==> config.mk <==
export PLATFORM = ihp-sg13g2
export DESIGN_NAME = bit_lock_scan_ctrl
export DESIGN_NICKNAME = d
export VERILOG_FILES = /design/src/rtl/bit_lock_scan_ctrl.sv
export SDC_FILE = /design/constraint.sdc
export NUM_CORES = 1
export LEC_CHECK = 0
export ABC_AREA = 1
export ABC_CLOCK_PERIOD_IN_PS = 1700
export BUFFER_PORTS_ARGS = -buffer_cell sg13g2_buf_2
export CAP_MARGIN = 10
export CORE_MARGIN = 25
export CORE_UTILIZATION = 55
export CTS_BUF_LIST = sg13g2_buf_16
export CTS_CLUSTER_DIAMETER = 80
export DETAILED_ROUTE_END_ITERATION = 8
export HOLD_SLACK_MARGIN = 0.05
export PLACE_DENSITY = 0.88
export SYNTH_ARGS = -nofsm -noshare
export SYNTH_HDL_FRONTEND = slang
export SYNTH_SLANG_ARGS = --single-unit
==> constraint.sdc <==
create_clock -name clk -period 1.7 [get_ports clk]
set_input_delay 0.17 -clock clk [delete_from_list [all_inputs] [get_ports clk]]
set_output_delay 0.17 -clock clk [all_outputs]
set_load 0.1 [all_outputs]
==> src/rtl/bit_lock_scan_ctrl.sv <==
// Scans N_LANES serial lanes through one shared lock detector: clear, acquire
// within a timeout window, confirm HOLD samples, then monitor for loss of lock.
module bit_lock_scan_ctrl #(
  parameter int unsigned N_LANES  = 4,
  parameter int unsigned TIMEOUT  = 32,
  parameter int unsigned HOLD     = 8,
  parameter int unsigned LOL_FILT = 4
) (
  input  logic                       clk,
  input  logic                       rst_n,
  input  logic                       start,
  input  logic                       abort,
  input  logic [N_LANES-1:0]         lane_mask,
  input  logic                       det_lock,
  output logic                       det_en,
  output logic                       det_clr,
  output logic [$clog2(N_LANES)-1:0] lane_sel,
  output logic                       busy,
  output logic                       locked,
  output logic                       fail,
  output logic                       lol
);
  localparam int unsigned LW = $clog2(N_LANES);
  localparam int unsigned TW = $clog2(TIMEOUT + 1);
  localparam int unsigned HW = $clog2(HOLD + 1);
  localparam int unsigned FW = $clog2(LOL_FILT + 1);
  localparam int unsigned CW = $clog2(N_LANES + 1);

  typedef enum logic [2:0] {
    S_IDLE, S_CLEAR, S_ACQ, S_CONFIRM, S_LOCKED, S_NEXT
  } state_t;

  state_t             state, state_nx;
  logic [N_LANES-1:0] mask_q, mask_nx;
  logic [TW-1:0]      tmr, tmr_nx, tmr_inc;
  logic [HW-1:0]      hold_cnt, hold_nx;
  logic [FW-1:0]      lol_cnt, lol_nx;
  logic [CW-1:0]      tried, tried_nx;
  logic [LW-1:0]      lane_nx;
  logic               fail_nx, lol_p_nx, win_end;

  logic [LW-1:0] first_lane, low_lane, above_lane, next_lane;
  logic          first_found, low_found, above_found;
  logic [CW-1:0] pop_q;

  always_comb begin
    first_lane  = '0;
    first_found = 1'b0;
    for (int unsigned i = 0; i < N_LANES; i++) begin
      if (lane_mask[i] && !first_found) begin
        first_lane  = LW'(i);
        first_found = 1'b1;
      end
    end
  end

  // Next lane: lowest set bit above the current one, else wrap to the lowest.
  always_comb begin
    low_lane    = '0;
    low_found   = 1'b0;
    above_lane  = '0;
    above_found = 1'b0;
    pop_q       = '0;
    for (int unsigned i = 0; i < N_LANES; i++) begin
      pop_q = pop_q + CW'(mask_q[i]);
      if (mask_q[i] && !low_found) begin
        low_lane  = LW'(i);
        low_found = 1'b1;
      end
      if (mask_q[i] && !above_found && (i > 32'(lane_sel))) begin
        above_lane  = LW'(i);
        above_found = 1'b1;
      end
    end
    next_lane = above_found ? above_lane : low_lane;
  end

  always_comb begin
    state_nx = state;
    mask_nx  = mask_q;
    tmr_nx   = tmr;
    hold_nx  = hold_cnt;
    lol_nx   = lol_cnt;
    tried_nx = tried;
    lane_nx  = lane_sel;
    fail_nx  = 1'b0;
    lol_p_nx = 1'b0;
    tmr_inc  = (tmr == TW'(TIMEOUT)) ? tmr : tmr + TW'(1);
    win_end  = (tmr_inc == TW'(TIMEOUT));

    unique case (state)
      S_IDLE: begin
        if (start) begin
          if (|lane_mask) begin
            mask_nx  = lane_mask;
            lane_nx  = first_lane;
            tried_nx = CW'(1);
            state_nx = S_CLEAR;
          end else begin
            fail_nx = 1'b1;
          end
        end
      end
      S_CLEAR: begin
        tmr_nx   = '0;
        hold_nx  = '0;
        lol_nx   = '0;
        state_nx = S_ACQ;
      end
      S_ACQ: begin
        tmr_nx = tmr_inc;
        // A first high sample on the last window cycle cannot complete HOLD
        // samples inside the window, so the window still expires.
        if (det_lock && (HOLD == 1)) begin
          state_nx = S_LOCKED;
        end else if (win_end) begin
          state_nx = S_NEXT;
        end else if (det_lock) begin
          hold_nx  = HW'(1);
          state_nx = S_CONFIRM;
        end
      end
      S_CONFIRM: begin
        tmr_nx = tmr_inc;
        if (det_lock) begin
          hold_nx = hold_cnt + HW'(1);
          if (hold_cnt + HW'(1) == HW'(HOLD)) state_nx = S_LOCKED;
          else if (win_end)                   state_nx = S_NEXT;
        end else begin
          hold_nx  = '0;
          state_nx = win_end ? S_NEXT : S_ACQ;
        end
      end
      S_LOCKED: begin
        if (det_lock) begin
          lol_nx = '0;
        end else if (lol_cnt + FW'(1) == FW'(LOL_FILT)) begin
          lol_nx   = '0;
          lol_p_nx = 1'b1;
          tried_nx = CW'(1);
          state_nx = S_CLEAR;
        end else begin
          lol_nx = lol_cnt + FW'(1);
        end
      end
      S_NEXT: begin
        if (tried == pop_q) begin
          fail_nx  = 1'b1;
          state_nx = S_IDLE;
        end else begin
          lane_nx  = next_lane;
          tried_nx = tried + CW'(1);
          state_nx = S_CLEAR;
        end
      end
      default: state_nx = S_IDLE;
    endcase

    if (abort) begin
      state_nx = S_IDLE;
      mask_nx  = mask_q;
      lane_nx  = lane_sel;
      fail_nx  = 1'b0;
      lol_p_nx = 1'b0;
    end
  end

  always_ff @(posedge clk) begin
    if (!rst_n) begin
      state    <= S_IDLE;
      mask_q   <= '0;
      tmr      <= '0;
      hold_cnt <= '0;
      lol_cnt  <= '0;
      tried    <= '0;
      lane_sel <= '0;
      det_en   <= 1'b0;
      det_clr  <= 1'b0;
      busy     <= 1'b0;
      locked   <= 1'b0;
      fail     <= 1'b0;
      lol      <= 1'b0;
    end else begin
      state    <= state_nx;
      mask_q   <= mask_nx;
      tmr      <= tmr_nx;
      hold_cnt <= hold_nx;
      lol_cnt  <= lol_nx;
      tried    <= tried_nx;
      lane_sel <= lane_nx;
      det_en   <= (state_nx == S_ACQ) || (state_nx == S_CONFIRM) || (state_nx == S_LOCKED);
      det_clr  <= (state_nx == S_CLEAR);
      busy     <= (state_nx != S_IDLE);
      locked   <= (state_nx == S_LOCKED);
      fail     <= fail_nx;
      lol      <= lol_p_nx;
    end
  end

endmodule

# == Yosys cells after proc, flatten, opt, wreduce, memory -nomap -nowiden ==
# Index checks and enable logic that the tools add are counted.
# totals
regBits,31
out_inout_bits,8
wordCells,139
# classes
add_sub_neg,7
reduce_logical,36
bitwise,3
mux,56
eq_ne,21
order_cmp,3
# ops
cell,count
$mux 3,18
$mux 2,10
$pmux 3 s6,1
$mux 1,17
$ne 2x2->1 const B,7
$eq 3x2->1 const B,4
$eq 3x3->1 const B,4
$eq 6x6->1 const B,2
$mux 4,3
$pmux 4 s3,1
$pmux 6 s2,1
$logic_and 1x1->1,11
$pmux 3 s3,1
$reduce_bool 3->1,3
$logic_not 1->1,8
$reduce_or 4->1,2
$add 3x1->3 const B,2
$add 6x1->6 const B,1
$eq 3x1->1 const B,2
$mux 6,1
$pmux 3 s2,1
$reduce_and 6->1,1
$reduce_bool 2->1,3
$reduce_and 5->1,1
other kinds (16),21

# == Logic depth before layout (Yosys ltp) ==
# Gate-level depths: netlist (run 1).
# depth
depth_word,14
depth_mapped,13
ltp_nobuf,13

# == Worst setup path before layout (run 1) ==
# OpenSTA, ideal clock, no wires.
# synth_path
path_type,register to register
from,register mask_q[0]
to,register busy
stages_incl_launch_ff,13
required_ps,1581
n_path_buf,0
t_arrival_ps,1101
path_slack_ps,480
period_less_slack_ps,1220
path_cell_list,dfrbpq_1 > xor2_1 > nand2_1 > nand3_1 > nand2_1 > nand2_1 > nand2_2 > nor2b_2 > nand3_1 > nand2_2 > nand2_1 > nand2_2 > nand2_2
# synth_via
elab_chain_len,8
# synth_rtl
item,line_no,rtl
"start, declared",34,"logic [N_LANES-1:0] mask_q, mask_nx;"
"start signal, assigned",185,mask_q <= mask_nx;
$add 1x1->2,65,pop_q = pop_q + CW'(mask_q[i]);
$add 2x1->3,65,
$add 3x1->3,65,
$eq 3x3->1,147,if (tried == pop_q) begin
$mux 1,147,
$pmux 3 s6,91,unique case (state)
$mux 3,159,if (abort) begin
$reduce_bool 3->1,193,busy <= (state_nx != S_IDLE);
"end signal, assigned",193,
"end, declared",18,"output logic busy,"
# Every way passes these cells.
# A chain may end at the register's enable or synchronous reset.

# == Worst setup path after layout (run 1) ==
# Same ends and word-level chain as after synthesis.

==> flow_summary.ini, run 1 <==
[final_layout]
layout_commonest_cell = nand2_1
design_area_sq_um = 4210
fin_util = 0.712
fin_nets = 332
mostFrequentLayoutCells = nand2_1 (52), inv_1 (38), nor2_1 (34)
syn_to_final_growth_pct = 22.9
finalNonFillerCells = 322
diodes = 0
drive_above_1_share = 0.106

[synth]
ys_ff_latch = 31
synth_cells = 265
synth_warnings = 1
synth_area_leader_cell = dfrbpq_1
ys_types = 23
synth.avg_cell_area_sq_um = 12.9
synthTopCellsByArea = dfrbpq_1 (44%), nand2_1 (11%), nor2_1 (7.2%)
ys.flop_type = dfrbpq_1
synth-seq-area-share = 0.443
synth_top_area_share = 0.443
netlist_area_sq_um = 3430

[floorplan]
start_util = 0.579
io_pins = 17
rows = 20
die_w_microns = 129
taps = 0
die_area_sq_um = 16600
core_area_sq_um = 5910
die_y_microns = 129

[global_route]
grt_pass1_vias = 1646
grt_start_max_net_pins = 9
grt.overflow.total = 0
antenna_found_initial = 0
grt_pass1_wl_microns = 9400
grt_usage = 0.0518

[clock_tree]
ctsHoldBuffers = 0
cts_root_buffer = buf_16
ctsLongestPathBuffers = 2
cts_sinks = 31
cts_buffers = 9
cts_tree = built
postCtsSetupBuffers = 0
cts-htree-levels = 3
clkLatencyLatePin_ns = 0.16
cts.clk_slew.worst_paths_ns = 0.02
post_cts_resized = 0

[timing]
period_share = 0.828
max_freq_ghz = 0.710
timing.final.crit_period_ns = 1.41
drv_fanout = 0
finalHoldViolations = 0
final_max_slew_viol_count = 0
fin_worst_skew_ns = 0.00327
tightest_slew_ns = 0.296
slew_headroom = 0.882
hold_slack_ns = 0.227
rsz0062_at_grt = no
setup_tns_ns = 0
setup_viol = 0

[drt]
drc = 0
drt_pass1_iterations = 4
wire_per_inst_microns = 17.9
drtAntennaViolNets = 0
metal2_length_microns = 3680
initialDrtViolationCount = 128
wl_metal3_microns = 1980
drt-vias-per-instance = 5.34
drt-total-wl_microns = 5770
vias = 1719
dr_wl_metal4_microns = 110

[pwr]
ir_drop_mv = 5.54
total_leakage_power_nw = 130
pwr_density_cell_nw_per_um2 = 530

[hold_path]
min_path_type = in -> reg

[setup_path]
worstPathCellList = xor2_1 > nand2_1 > nand3_1 > nand2_1 > nand2_1 > nand2_2 > nor2b_2 > nand3_1 > nand2_2 > nand2_1 > nand2_2 > nand2_2
crit_fanout = 7
crit_path_end_kind = flop
arrival_ns = 1.45
cp_num_buf_inv = 0
slowest_stage = dfrbpq_1
critical_path_required_ns = 1.74
max_stage_delay_ns = 0.26
startpoint_type = flop
cp_top_family = simple AND/OR/NAND/NOR gates
criticalPathCategory = reg -> reg

[place]
gp_congestion = 0.462
dp_cells = 312
dp_hpwl_microns = 4460
dpl-instance-area_sq_um = 3800
io_buffer_count = 16

[run_status]
status = finished, final reports clean

[flow_run]
cap_violations = 0
through the flow:
step,total power [mW],setup WS (ns)
3_5_place_dp,1.20,0.289
3_3_place_gp,1.20,0.366
2_1_floorplan,1.16,0.480
6_report,2.23,0.292
4_1_cts,2.24,0.304
5_1_grt,2.30,0.149
per-layer routing:
metal,up-vias,share of wire,global-route usage
Metal5,-,0,0
Metal2,735,0.64,0.153
Metal1,955,-,-
Metal4,0,0.019,0
Metal3,29,0.34,0.0650
state kept, by name (all words and copies together) (netlist names):
register and flops:
tmr 6, hold_cnt 4, mask_q 4, lol_cnt 3
state 3, tried 3, lane_sel 2, busy 1
det_clr 1, det_en 1, fail 1, locked 1
lol 1
final timing paths:
check	startpoint	to	slack, ns	depth (start not counted)
max	mask_q[0]	busy	0.29	12
min	rst_n	lane_sel[0]	0.23	3
max reg2reg	mask_q[0]	busy	0.29	12
min reg2reg	lol_cnt[2]	lol_cnt[2]	0.28	1
cell usage after synthesis, types with 2 or more instances:
cell / n
nand2_1: 52
inv_1: 37
nor2_1: 34
dfrbpq_1: 31
a21oi_1: 25
nand3_1: 16
o21ai_1: 15
nor2b_1: 12
nor3_1: 11
xnor2_1: 7
nand2_2: 5
and2_1: 3
buf_1: 3
nand2b_1: 3
a22oi_1: 2
nand4_1: 2
area by class of cell:
type                            count  area (sq um)
Clock buffer                        9           408
Clock inverter                      1          5.44
Fill cell                         293          1710
Inverter                           37           201
Multi-Input combinational cell    193          1680
Sequential cell                    31          1520
Tie cell                           31           225
Timing Repair Buffer               20           174
kinds of logic (layout without fill, tap and decap cells):
kind of cell	after synthesis	count (layout)	synth area share
AND/OR/NAND/NOR	142	142	0.339
AO/OA/AOI/OAI	43	43	0.117
buffers and inverters	40	67	0.0651
flip-flops	31	31	0.443
XOR/XNOR	8	8	0.0339
other	1	31	0.00212
worst min-delay path, cell delays in order:
cell	delay, ns
buf_2	0.10
nand2_1	0.05
nor2_1	0.03
where the power goes:
group,switching [mW],internal [mW]
Clock,0.262,0.768
Sequential,0.0164,1.02
Combinational,0.114,0.0494
Power figures use the tool's default switching activity.
==> inputs of run 2 (changes only) <==
Settings changed: ABC_CLOCK_PERIOD_IN_PS 1700 to 1200, CORE_UTILIZATION 55 to 54, PLACE_DENSITY 0.88 to 0.9.
Clock period 1.7 ns to 1.2 ns, I/O delays scaled along.
==> flow_summary.ini, run 2 (synthesis results as in run 1) <==
[setup_path]
critical_path_required_ns = 1.24
cp_num_buf_inv = 1
slowest_stage = dfrbpq_2
worstPathCellList = nand3_1 > buf_2 > xnor2_1 > nand2_2 > nor2_2 > nand2_2 > o21ai_1 > nand2_2 > a21oi_2 > nand3_1 > nand2b_1
arrival_ns = 1.45
cp_top_family = simple AND/OR/NAND/NOR gates
startpoint_type = flop
critPathMostFrequentCell = nand2_2
reg2reg_setup_slack_ns = -0.21
max_stage_delay_ns = 0.20
crit_path_end_kind = flop
criticalPathCategory = reg -> reg
crit_fanout = 3

[drt]
vias = 2166
wl_metal3_microns = 2540
initialDrtViolationCount = 140
wire_per_inst_microns = 21.2
drtAntennaViolNets = 0
metal2_length_microns = 4580
drt-total-wl_microns = 8010
drt-vias-per-instance = 5.73
dr_wl_metal4_microns = 882
drc = 0
drt_pass1_iterations = 4

[global_route]
grt_usage = 0.0643
antenna_found_initial = 0
grt_pass1_wl_microns = 12400
grt_pass1_vias = 2004
grt.overflow.total = 0
grt_start_max_net_pins = 9

[final_layout]
syn_to_final_growth_pct = 39.7
fin_nets = 382
layout_commonest_cell = buf_1
diodes = 0
design_area_sq_um = 4780
largest_reg_flops = 6
drive_above_1_share = 0.209
regMostFlops = tmr
mostFrequentLayoutCells = buf_1 (45), nand2_1 (43), inv_1 (40)
fin_util = 0.799
fillCellCount = 231
largest_registers = tmr (6), hold_cnt (4), mask_q (4)

[timing]
hold_slack_ns = 0.177
drv_fanout = 0
slew_headroom = 0.895
timing.final.crit_period_ns = 1.41
final_max_slew_viol_count = 0
period_share = 1.17
setup_slack_ns = -0.209
finalHoldViolations = 0
setup_viol = 18
fin_worst_skew_ns = 0.00246
rsz0062_at_grt = yes
tightest_slew_ns = 0.264
max_freq_ghz = 0.710

[floorplan]
rows = 20
die_y_microns = 130
die_w_microns = 130
io_pins = 17
taps = 0
die_area_sq_um = 16800
start_util = 0.572
core_area_sq_um = 5990

[flow_run]
cap_violations = 0

[run_status]
violations = negative setup slack
status = complete, but fails checks

[place]
io_buffer_count = 16
place_ws_ns = -0.126
gp_congestion = 0.442
dpl-instance-area_sq_um = 4010
dp_hpwl_microns = 4780

[clock_tree]
cts_sinks = 31
cts_tree = built
clkLatencyLatePin_ns = 0.16
cts.clk_slew.worst_paths_ns = 0.02
cts_root_buffer = buf_16
ctsLongestPathBuffers = 2
cts-htree-levels = 3
cts_buffers = 9
ctsHoldBuffers = 0

[pwr]
pwr_density_cell_nw_per_um2 = 685
ir_drop_mv = 6.94
total_leakage_power_nw = 114

[hold_path]
min_path_type = in -> reg
==> run 2: cell count changes in the layout (fill, tap and decap cells not counted), sizes merged <==
cell,previous run,this run
buf,29,79
inv,38,44
==> run 2: tightest hold or removal path, stage by stage <==
cell	delay (ns)
buf_2	0.07
nand3_1	0.05
a21oi_2	0.06
==> run 2: per-stage QoR <==
step	setup TNS, ns	power (mW)	cells
after floorplan	0	1.65	295
after global placement	-0.312	1.72	340
after detailed placement	-1.11	1.73	340
after CTS	-0.635	3.25	380
after global routing	-3.39	3.36	378
final	-2.21	3.28	378
==> run 2: final timing paths <==
check,start,endpoint,cells past startpoint
min reg2reg,hold_cnt[2],hold_cnt[2],2
max,tmr[1],det_en,11
max reg2reg,tmr[1],det_en,11
min,start,fail,3
==> run 2: repair_timing <==
| action | CTS | global route |
|---|---|---|
| pin swaps | 19 | 17 |
| setup endpoints to repair | 17 | 23 |
| setup buffers | 25 | 2 |
| resized for setup | 26 | 18 |
| endpoints found under the hold margin | 0 | 0 |
==> run 2: area by class of cell <==
cell class	count	area, sq um	area share
multi-input cells	193	1790	0.374
clock buffers	9	408	0.0853
repair buffers	70	588	0.123
clock inverters	7	38.1	0.00796
tie cells	31	225	0.0470
flip-flops and latches	31	1530	0.319
inverters	37	209	0.0436
==> run 2: power breakdown <==
part / switching [mW] / internal [mW]
Combinational: 0.201 / 0.100
Clock: 0.405 / 1.10
Sequential: 0.0200 / 1.45
==> run 2: layer usage <==
layer	share of wire	vias up	GRT usage
Metal5	0	-	0
Metal4	0.11	0	0.0130
Metal3	0.32	127	0.0697
Metal2	0.57	974	0.191
Metal1	-	1065	-
